==> config.mk <==
export PLATFORM = asap7
export DESIGN_NAME = button_debounce
export DESIGN_NICKNAME = d
export VERILOG_FILES = /design/src/rtl/button_debounce.sv
export SDC_FILE = /design/constraint.sdc
export NUM_CORES = 1
export LEC_CHECK = 0
export BUFFER_PORTS_ARGS = -buffer_cell BUFx2_ASAP7_75t_R
export CAP_MARGIN = 20
export CELL_PAD_IN_SITES_DETAIL_PLACEMENT = 1
export CELL_PAD_IN_SITES_GLOBAL_PLACEMENT = 2
export CORE_AREA = 1 1 10.4 9.7
export CORNER = TC
export DETAILED_ROUTE_END_ITERATION = 12
export DIE_AREA = 0 0 11.4 10.7
export GPL_TIMING_DRIVEN = 0
export HOLD_SLACK_MARGIN = 12.0
export PLACE_DENSITY_LB_ADDON = 0.1
export SLEW_MARGIN = 20
export SYNTH_ARGS = -nofsm -noshare
export SYNTH_HDL_FRONTEND = slang
export SYNTH_SLANG_ARGS = --single-unit
==> constraint.sdc <==
# times in ps, capacitances in fF
create_clock -name clk -period 570 [get_ports clk]
set_input_delay 28.5 -clock clk [delete_from_list [all_inputs] [get_ports clk]]
set_output_delay 28.5 -clock clk [all_outputs]
set_load 0.5 [all_outputs]
==> src/rtl/button_debounce.sv <==
// Multi-channel pad synchronizer and debouncer: two-flop sync, stability counter,
// registered rise/fall pulses and a press-toggle latch per channel.
module button_debounce #(
    parameter int unsigned WIDTH         = 2,
    parameter int unsigned STABLE_CYCLES = 240000,
    parameter bit          INVERT        = 1'b1
) (
    input  logic             clk,
    input  logic             rst_n,
    input  logic [WIDTH-1:0] raw_i,
    output logic [WIDTH-1:0] level_o,
    output logic [WIDTH-1:0] rise_o,
    output logic [WIDTH-1:0] fall_o,
    output logic [WIDTH-1:0] toggle_o
);

    localparam int unsigned    CW      = (STABLE_CYCLES > 1) ? $clog2(STABLE_CYCLES) : 1;
    localparam logic [CW-1:0]  CNT_MAX = CW'(STABLE_CYCLES - 1);

    logic [WIDTH-1:0] w_in;
    logic [WIDTH-1:0] w_accept;
    logic [WIDTH-1:0] r_s1;
    logic [WIDTH-1:0] r_s2;
    logic [WIDTH-1:0] r_lvl;
    logic [WIDTH-1:0] r_rise;
    logic [WIDTH-1:0] r_fall;
    logic [WIDTH-1:0] r_tog;
    logic [CW-1:0]    r_cnt [WIDTH];

    assign w_in = raw_i ^ {WIDTH{INVERT}};

    // A channel accepts its synchronized value once it has differed from the
    // current level for STABLE_CYCLES consecutive edges.
    always_comb begin
        w_accept = '0;
        for (int unsigned k = 0; k < WIDTH; k++) begin
            w_accept[k] = (r_s2[k] != r_lvl[k]) && (r_cnt[k] == CNT_MAX);
        end
    end

    always_ff @(posedge clk or negedge rst_n) begin
        if (!rst_n) begin
            r_s1   <= '0;
            r_s2   <= '0;
            r_lvl  <= '0;
            r_rise <= '0;
            r_fall <= '0;
            r_tog  <= '0;
            for (int unsigned k = 0; k < WIDTH; k++) begin
                r_cnt[k] <= '0;
            end
        end else begin
            r_s1   <= w_in;
            r_s2   <= r_s1;
            r_lvl  <= r_lvl ^ w_accept;
            r_rise <= w_accept & r_s2;
            r_fall <= w_accept & ~r_s2;
            r_tog  <= r_tog ^ (w_accept & r_s2);
            for (int unsigned k = 0; k < WIDTH; k++) begin
                if ((r_s2[k] == r_lvl[k]) || w_accept[k]) begin
                    r_cnt[k] <= '0;
                end else begin
                    r_cnt[k] <= r_cnt[k] + CW'(1);
                end
            end
        end
    end

    assign level_o  = r_lvl;
    assign rise_o   = r_rise;
    assign fall_o   = r_fall;
    assign toggle_o = r_tog;

endmodule

### Yosys cells after proc, flatten, opt, wreduce, memory -nomap -nowiden

Index checks and enable logic that the tools add are counted.

* output and inout bits: 8
* register bits: 48

* eq/ne operators: 6
* $add $sub $neg: 2
* reduce and logical (&&, ||, !) cells: 4
* muxes and demuxes: 2
* bitwise operators: 6

Operators with widths (count)
* $add 18x1->18 const B: 2
* $eq 18x18->1 const B: 2
* $mux 18: 2
* $and 2x2->2: 2
* $not 2->2: 2
* $xor 2x2->2: 2
* $eq 1x1->1: 2
* $logic_and 1x1->1: 2
* $logic_or 1x1->1: 2
* $ne 1x1->1: 2

### Logic depth before layout (Yosys ltp)

Gate-level depths: netlist of the first run.

* depth after elaboration: 4
* depth in mapped cells: 6
* gate-level depth less buffers: 4

### Worst setup path after synthesis of the first run

No wires, ideal clock.

* kind: register -> register
* start: register r_cnt[0] (netlist name)
* end: register r_tog[1], in the netlist toggle_o[1]
* setup time: 24.8 ps
* path slack: 280.2 ps
* buffers on the path: 1
* period minus slack after synthesis: 289.8 ps
* data arrival time: 264.9 ps
* required time: 545.2 ps
* cell stages (with the launch flop): 6
* path through: DFFASRHQNx1 > OR5x1 > BUFx3 > OR5x1 > OR5x1 > XNOR2x1

* word-level cells in the longest chain between the ends: 4

RTL lines
* start: declaration: RTL line 28 `logic [CW-1:0] r_cnt [WIDTH];`
* start signal: indexed assignment: RTL line 63 `r_cnt[k] <= r_cnt[k] + CW'(1);`
* $eq 18x18->1: RTL line 37 `w_accept[k] = (r_s2[k] != r_lvl[k]) && (r_cnt[k] == CNT_MAX);`
* $logic_and 1x1->1: RTL line 37
* $and 2x2->2: RTL line 58 `r_tog <= r_tog ^ (w_accept & r_s2);`
* $xor 2x2->2: RTL line 58
* end signal: assignment: RTL line 58
* end: declaration: RTL line 27 `logic [WIDTH-1:0] r_tog;`

Every way passes these cells.

### Worst setup path after layout of the first run

* start: register r_cnt[0] (netlist name)
* end: register r_cnt[12] (netlist name)

* word-level cells in the longest chain between the ends: 4
* elaborated cells between the ends (all ways): 5
* those cells by class: 1 x add/sub; 1 x eq/ne; 1 x mux; 2 x reduce/logical

RTL lines
* parallel branches: the longest is 3 deep, another holds $add 18x1->18
* $mux 18 *: RTL line 60 `if ((r_s2[k] == r_lvl[k]) || w_accept[k]) begin`

Mark *: on every way between the ends.

==> metrics.md, run 1 <==
| Metric | Value |
|---|---|
| Clock transition at path regs | `41 ps` |
| Post-route ant nets | `0` |
| Worst vdd ir | `1.14 mV` |
| Via Count | `2421` |
| Placed cell count | `348` |
| DR WL/cell | `1.78 um` |
| Synth cell count leaders | `DFFASRHQNx1, INVx1, AND3x1` |
| Core area | `78.2 sq um` |
| Fin crit share | `55.4%` |
| RSZ-0062 raised after global routing | `no` |
| Crit. Startpoint | `r_cnt[0]` |
| Total global-route track usage | `6.72%` |
| Vias per inst | `6.69` |
| Yosys top cell by area | `DFFASRHQNx1` |
| Final worst-path setup slack | `254 ps` |
| Gr ovfl total | `0` |
| Worst Tran Pin Value | `211 ps` |
| Clk buf depth | `2` |
| Net Sw Frac | `32.0%` |
| CTS H-Tree Depth | `2` |
| R2R Path Start | `r_cnt[0]` |
| Hold_buf cts | `7` |
| Clock skew | `4.97 ps` |
| Worst setup path class | `flop to flop` |
| Post-synth ARST share | `100%` |
| Clk root buf | `BUFx2` |
| Max-cap violations | `0` |
| Worst EP required | `624 ps` |
| Crit end category | `flop` |
| Setup WS pre-CTS | `262 ps` |
| Clock share of power | `41.9%` |
| Final setup fails | `0` |
| Rel. slew slack | `34.1%` |
| Run status | `finished, final reports clean` |
| # IOs | `12` |
| Die W | `11.4 um` |
| CTS tree | `done` |
| Max Fclk | `3160 MHz` |
| Num rows | `31` |
| Comb pwr share | `8.4%` |
| Postcts setup bufs | `0` |
| Post_cts resized | `0` |
| Post-Route WL | `643 um` |
| Leakage power | `26.1 nW` |
| Total CTS buffers | `5` |
| Area taken by flip-flops and latches | `18.2 sq um` |
| Multi-input gate area | `15.4 sq um` |
| Synthesized instance count | `228` |
| Wire length on M2 | `298 um` |
| Top-count cell post-synth | `DFFASRHQNx1` |
| Die area | `122 sq um` |
| P per Cell Area | `2930 nW/um^2` |
| DRT iter0 DRCs | `72` |
| Final slew viol count | `0` |
| Mapped Area | `35.4 sq um` |
| Syn-to-layout area delta | `16.7%` |
| Final Net Count | `304` |
| Tmin final | `316 ps` |
| Dominant synthesized flop cell | `DFFASRHQNx1` |
| DP Wirelength | `455 um` |
| Sequential share of power | `49.7%` |
| Sequential area share after synthesis | `51.5%` |
| Vert. Die Dim | `10.7 um` |
| Yosys synthesis warning count | `1` |
| Min-delay src | `raw_i[1]` |
| Worst Setup Start Kind | `flop` |
| Util after Layout | `52.8%` |
| Pre-antenna DRT Iters | `3` |
| N_diodes | `0` |
| Largest net degree at the start of global routing | `49` |
| Initial Util | `45.2%` |
| Critical path arrival | `370 ps` |
| Top area cells in the synthesized netlist | `DFFASRHQNx1, AND3x1, OR4x1` |
| Filler cell count | `522` |
| Layout Cells excl Fill | `362` |
| WL M4 | `39 um` |
| Sw Pwr | `38.7 uW` |
| Setup_tns | `0 ps` |
| DRC | `0` |
| DR WL M3 | `297 um` |
| Layout cell share with drive strength beyond 1 | `21.7%` |
| Syn avg cell area | `0.155 sq um` |
| Post-synthesis cell type count | `25` |
| Worst Path Max Fanout | `10` |
| Routability congestion estimate | `0.536` |
| Worst Hold Class | `input pin to flop` |
| Hold Vio Cnt, Final | `0` |
| Internal | `82.3 uW` |
| Synth top area share | `51.5%` |
| # port buffers | `11` |
| Yosys reg bits | `48` |
| First-pass GRT wire length | `1.06 mm` |
| Clk sinks | `48` |
| Hold Worst Slack | `17.7 ps` |
| Vias in the first global route | `2174` |
| Clock Latency Late Sink | `55 ps` |
[registers in the layout, summed over array words and instances, names as in the netlist]
name	flops
fall_o	2
level_o	2
r_cnt	36
r_s1	2
r_s2	2
rise_o	2
toggle_o	2
[power by group through the flow]
stage	sequential, mW	clock (mW)	combinational (mW)
2_1_floorplan	0.0621	0	0.00637
3_3_place_gp	0.0623	0	0.00915
3_5_place_dp	0.0624	0	0.00919
4_1_cts	0.0601	0.0516	0.0100
5_1_grt	0.0603	0.0547	0.0110
6_report	0.0601	0.0507	0.0101
[critical path: stages (launching register included)]
cell	delay [ps]
DFFASRHQNx1	86
OR4x1	66
OR5x1	57
OA21x2	36
BUFx2	38
AND2x2	29
[layout by cell type (no fill, tap or decap)]
| cell type | synthesis | layout |
|---|---|---|
| INVx1 | 28 | 28 |
| XNOR2x1 | 1 | 1 |
| OR3x1 | 15 | 15 |
| AND4x1 | 14 | 14 |
| AND5x1 | 4 | 4 |
| AND2x2 | 4 | 4 |
| XOR2x2 | 7 | 7 |
| TIEHIx1 | 1 | 48 |
| NOR3x1 | 1 | 1 |
| OA211x2 | 4 | 4 |
| NOR2x1 | 8 | 8 |
| AO31x2 | 2 | 2 |
| AO21x1 | 3 | 3 |
| XNOR2x2 | 7 | 7 |
| AND3x1 | 19 | 19 |
| OR2x2 | 8 | 8 |
| OR5x1 | 9 | 9 |
| BUFx8 | 0 | 2 |
| NAND2x1 | 11 | 11 |
| BUFx2 | 6 | 29 |
| OAI21x1 | 10 | 10 |
| DFFASRHQNx1 | 48 | 48 |
| NAND3x1 | 1 | 1 |
| OR4x1 | 15 | 15 |
| BUFx3 | 1 | 1 |
| OA21x2 | 1 | 1 |
[kinds of logic after synthesis]
group	count (synthesis)	synth area share, %
XOR/XNOR	15	6.85
other	1	0.124
buffers and inverters	35	4.95
AO/OA/AOI/OAI	20	6.97
flip-flops	48	51.5
AND/OR/NAND/NOR	109	29.6
[layout make-up]
| class | instances | area share [%] |
|---|---|---|
| Clock buffer | 7 | 1.73 |
| Tap cell | 62 | 4.38 |
| Tie cell | 48 | 5.09 |
| Sequential cell | 48 | 44.1 |
| Inverter | 28 | 2.97 |
| Timing Repair Buffer | 18 | 3.18 |
| Buffer | 7 | 1.27 |
| Multi-Input combinational cell | 144 | 37.3 |
[metal layers]
metal  vias to the layer above  share of wire (%)  GRT usage [%]
M6                           0                  0              0
M3                         101                 46           12.4
M4                           7                6.1           1.64
M2                        1413                 46           17.5
M1                         900                  -              -
M7                           -                  0              0
M5                           0                1.2           1.32
[per-stage QoR]
step	area [sq um]	power [mW]
2_1_floorplan	37.4	0.0685
3_3_place_gp	40.0	0.0715
3_5_place_dp	40.0	0.0716
4_1_cts	41.2	0.122
5_1_grt	41.2	0.126
6_report	41.2	0.121
[final timing paths]
path                             endpoint  slack (ps)  cells after the start
worst max-delay path            r_cnt[12]         254                      5
worst min-delay path              r_s1[1]          18                      5
worst max register to register  r_cnt[12]         254                      5
worst min register to register    r_s2[1]          43                      1
max in group asynchronous       r_cnt[33]         501                      2
min in group asynchronous       r_cnt[20]          25                      2
Note: power is estimated with default switching activity, not from simulation.
==> inputs of run 2 (changes only) <==
--- a/config.mk
+++ b/config.mk
@@ -5,14 +5,15 @@
 export SDC_FILE = /design/constraint.sdc
 export NUM_CORES = 1
 export LEC_CHECK = 0
+export ABC_AREA = 1
 export BUFFER_PORTS_ARGS = -buffer_cell BUFx2_ASAP7_75t_R
 export CAP_MARGIN = 20
 export CELL_PAD_IN_SITES_DETAIL_PLACEMENT = 1
 export CELL_PAD_IN_SITES_GLOBAL_PLACEMENT = 2
-export CORE_AREA = 1 1 10.4 9.7
+export CORE_AREA = 1 1 11.7 10.8
 export CORNER = TC
 export DETAILED_ROUTE_END_ITERATION = 12
-export DIE_AREA = 0 0 11.4 10.7
+export DIE_AREA = 0 0 12.7 11.8
 export GPL_TIMING_DRIVEN = 0
 export HOLD_SLACK_MARGIN = 12.0
 export PLACE_DENSITY_LB_ADDON = 0.1
==> constraint.sdc (replaced) <==
# times in ps, capacitances in fF
create_clock -name clk -period 330 [get_ports clk]
set_input_delay 16.5 -clock clk [delete_from_list [all_inputs] [get_ports clk]]
set_output_delay 16.5 -clock clk [all_outputs]
set_load 0.5 [all_outputs]
==> run 2 against run 1 <==
Compared with the run above:
- clock skew decreased by 0.80 ps
- sequential cell count unchanged
- register-to-register slack worse by 210 ps
- via count up 3.8%
- highest routed layer unchanged
- setup slack lost 210 ps
==> metrics.md, run 2 <==
| Metric | Value |
|---|---|
| Fin crit share | `86.7% (was 55.4%)` |
| Hold Worst Slack | `11.3 ps (was 17.7 ps)` |
| Yosys synthesis warning count | `1 (unchanged)` |
| Post-synthesis cell type count | `25 (unchanged)` |
| # port buffers | `11 (unchanged)` |
| # IOs | `12 (unchanged)` |
| Area taken by flip-flops and latches | `18.2 sq um (unchanged)` |
| DP Wirelength | `524 um (was 455 um)` |
| Post-placement cell area | `47.7 sq um (was 40.0 sq um)` |
| Tmin final | `286 ps (was 316 ps)` |
| Die W | `12.7 um (was 11.4 um)` |
| Post-route ant nets | `0 (unchanged)` |
| Max incr delay on CP | `84 ps (was 86 ps)` |
| Vert. Die Dim | `11.8 um (was 10.7 um)` |
| Vias per inst | `5.69 (was 6.69)` |
| CP delay by family, top | `simple AND/OR/NAND/NOR gates (unchanged)` |
| Multi-input gate area | `22.2 sq um (was 15.4 sq um)` |
| DR WL/cell | `1.61 um (was 1.78 um)` |
| Commonest non-fill, non-tap cell in the layout | `NOR2x1` |
| Clock transition at path regs | `27 ps (was 41 ps)` |
| Worst Tran Pin Value | `219 ps (was 211 ps)` |
| Total global-route track usage | `6.29% (was 6.72%)` |
| Yosys top cell by area | `DFFASRHQNx1 (unchanged)` |
| Rel. slew slack | `31.7% (was 34.1%)` |
| Highest-delay cell along the critical path | `DFFASRHQNx1 (unchanged)` |
| Run status | `finished, final reports clean (unchanged)` |
| CTS tree | `done (unchanged)` |
| Worst Hold Class | `input pin to asynchronous set/reset pin (was input pin to flop)` |
| Syn-to-layout area delta | `15.1% (was 16.7%)` |
| Worst Setup Start Kind | `flop (unchanged)` |
| Die area | `150 sq um (was 122 sq um)` |
| Hold Vio Cnt, Final | `0 (unchanged)` |
| RSZ-0062 raised after global routing | `no (unchanged)` |
| Core area | `103 sq um (was 78.2 sq um)` |
| Sequential area share after synthesis | `42.6% (was 51.5%)` |
| Total CTS buffers | `5 (unchanged)` |
| Routability congestion estimate | `0.518 (was 0.536)` |
| Biggest register | `r_cnt (unchanged)` |
| First-pass GRT wire length | `1.20 mm (was 1.06 mm)` |
| Max-cap violations | `0 (unchanged)` |
| Worst vdd ir | `3.04 mV (was 1.14 mV)` |
| Clock skew | `4.18 ps (was 4.97 ps)` |
| Leakage power | `31.6 nW (was 26.1 nW)` |
| Worst setup path class | `flop to flop (unchanged)` |
| DRC | `0 (unchanged)` |
| Via Count | `2513 (was 2421)` |
| Gr ovfl total | `0 (unchanged)` |
| DRT iter0 DRCs | `32 (was 72)` |
| Post-synth ARST share | `100% (unchanged)` |
| Most frequent cells in the layout | `NOR2x1, DFFASRHQNx1, TIEHIx1, INVx1, NAND2x1 (was DFFASRHQNx1, TIEHIx1, BUFx2, INVx1, AND3x1)` |
| Worst Path Max Fanout | `10 (unchanged)` |
| Final Net Count | `374 (was 304)` |
| Setup_tns | `0 ps (unchanged)` |
| P per Cell Area | `4650 nW/um^2 (was 2930 nW/um^2)` |
| Worst EP required | `373 ps (was 624 ps)` |
| Largest net degree at the start of global routing | `49 (unchanged)` |
| Layout cell share with drive strength beyond 1 | `22.2% (was 21.7%)` |
| Yosys reg bits | `48 (unchanged)` |
| Buf/Inv on CP | `2 (was 1)` |
| Largest register FFs | `36 (unchanged)` |
| CTS H-Tree Depth | `2 (unchanged)` |
| N_diodes | `0 (unchanged)` |
| Postcts setup bufs | `0 (unchanged)` |
| Final slew viol count | `0 (unchanged)` |
| Filler cell count | `704 (was 522)` |
| Clk buf depth | `2 (unchanged)` |
| Critical path arrival | `329 ps (was 370 ps)` |
| Mapped Area | `42.8 sq um (was 35.4 sq um)` |
| Final setup fails | `0 (unchanged)` |
| CP cell instances | `INVx2 > NOR2x1 > NAND2x1 > NOR2x1 > NAND3x2 > NAND2x2 > BUFx12f > AOI21x1 (was OR4x1 > OR5x1 > OA21x2 > BUFx2 > AND2x2)` |
| Post_cts resized | `0 (unchanged)` |
| Fin area | `49.2 sq um (was 41.2 sq um)` |
| Crit end category | `flop (unchanged)` |
| Top-count cell post-synth | `NOR2x1 (was DFFASRHQNx1)` |
| Top area cells in the synthesized netlist | `DFFASRHQNx1, NOR2x1, NAND2x1 (was DFFASRHQNx1, AND3x1, OR4x1)` |
| Dominant synthesized flop cell | `DFFASRHQNx1 (unchanged)` |
| Synthesized instance count | `296 (was 228)` |
| Pre-antenna DRT Iters | `3 (unchanged)` |
| Num rows | `36 (was 31)` |
| Clock Latency Late Sink | `59 ps (was 55 ps)` |
| Clk sinks | `48 (unchanged)` |
| Cell mode on critical path | `NOR2x1` |
| Synth top area share | `42.6% (was 51.5%)` |
| Clk root buf | `BUFx4 (was BUFx2)` |
| Vias in the first global route | `2495 (was 2174)` |
| Syn avg cell area | `0.144 sq um (was 0.155 sq um)` |
| Initial Util | `41.4% (was 45.2%)` |
| Post-Route WL | `713 um (was 643 um)` |
| Max Fclk | `3500 MHz (was 3160 MHz)` |
| Synth cell count leaders | `NOR2x1, DFFASRHQNx1, INVx1, NAND2x1, XOR2x2 (was DFFASRHQNx1, INVx1, AND3x1)` |
## run 2: power by group
part           internal (mW)  switching, mW
clock                 0.0479         0.0542
sequential             0.101        0.00309
combinational        0.00759         0.0153
total                  0.156         0.0725
## run 2: worst paths after layout
kind | depth (start not counted) | endpoint | from | slack (ps)
worst max-delay path | 8 | r_cnt[33] | r_cnt[32] | 44
worst min register to register | 1 | r_s2[0] | r_s1[0] | 47
min in group clk | 6 | r_s1[1] | raw_i[1] | 22
max in group asynchronous | 2 | rise_o[0] | rst_n | 274
worst max register to register | 8 | r_cnt[33] | r_cnt[32] | 44
worst min-delay path | 2 | r_cnt[1] | rst_n | 11
## run 2: area by class of cell
class / count / share of cell area (%)
inverter: 39 / 3.52
buffer: 3 / 1.13
multi-input combinational: 205 / 45.2
tie: 48 / 4.26
timing repair buffer: 20 / 2.96
clock buffer: 7 / 1.75
sequential: 48 / 37.0
tap: 72 / 4.26
## run 2: repair_timing
| action | CTS | global route |
|---|---|---|
| setup endpoints to repair | 0 | 0 |
| hold endpoints to repair | 50 | 0 |
| hold buffers | 9 | 0 |
## run 2: metrics by stage
stage                     setup slack [ps]  total power, mW  utilization (%)  cells
after global routing                  29.2            0.237             47.6    442
after detailed placement              43.1            0.129             46.2    426
after floorplan                       69.0            0.123                -    343
after global placement                42.3            0.128             46.2    426
after CTS                             43.4            0.232             47.6    442
final                                 43.9            0.229             47.6    442
## run 2: cells by family after synthesis
| logic type | share of synthesized area [%] |
|---|---|
| buffers and inverters | 5.35 |
| XOR/XNOR | 9.38 |
| flip-flops | 42.6 |
| AO/OA/AOI/OAI | 4.36 |
| other | 0.102 |
| AND/OR/NAND/NOR | 38.3 |
## run 2: metal layers
layer	track usage, %	wire length (um)
M2	16.1	354
M3	11.7	324
M4	1.58	23
M5	1.45	11
M6	0	0
M7	0	0
## run 2: worst register-to-register path: cells and delay by family, from the launching register on
kind	cells	stage delay, ps
flops	1	84
buf+inv	2	55
simple gates	5	116
compound gates	1	16
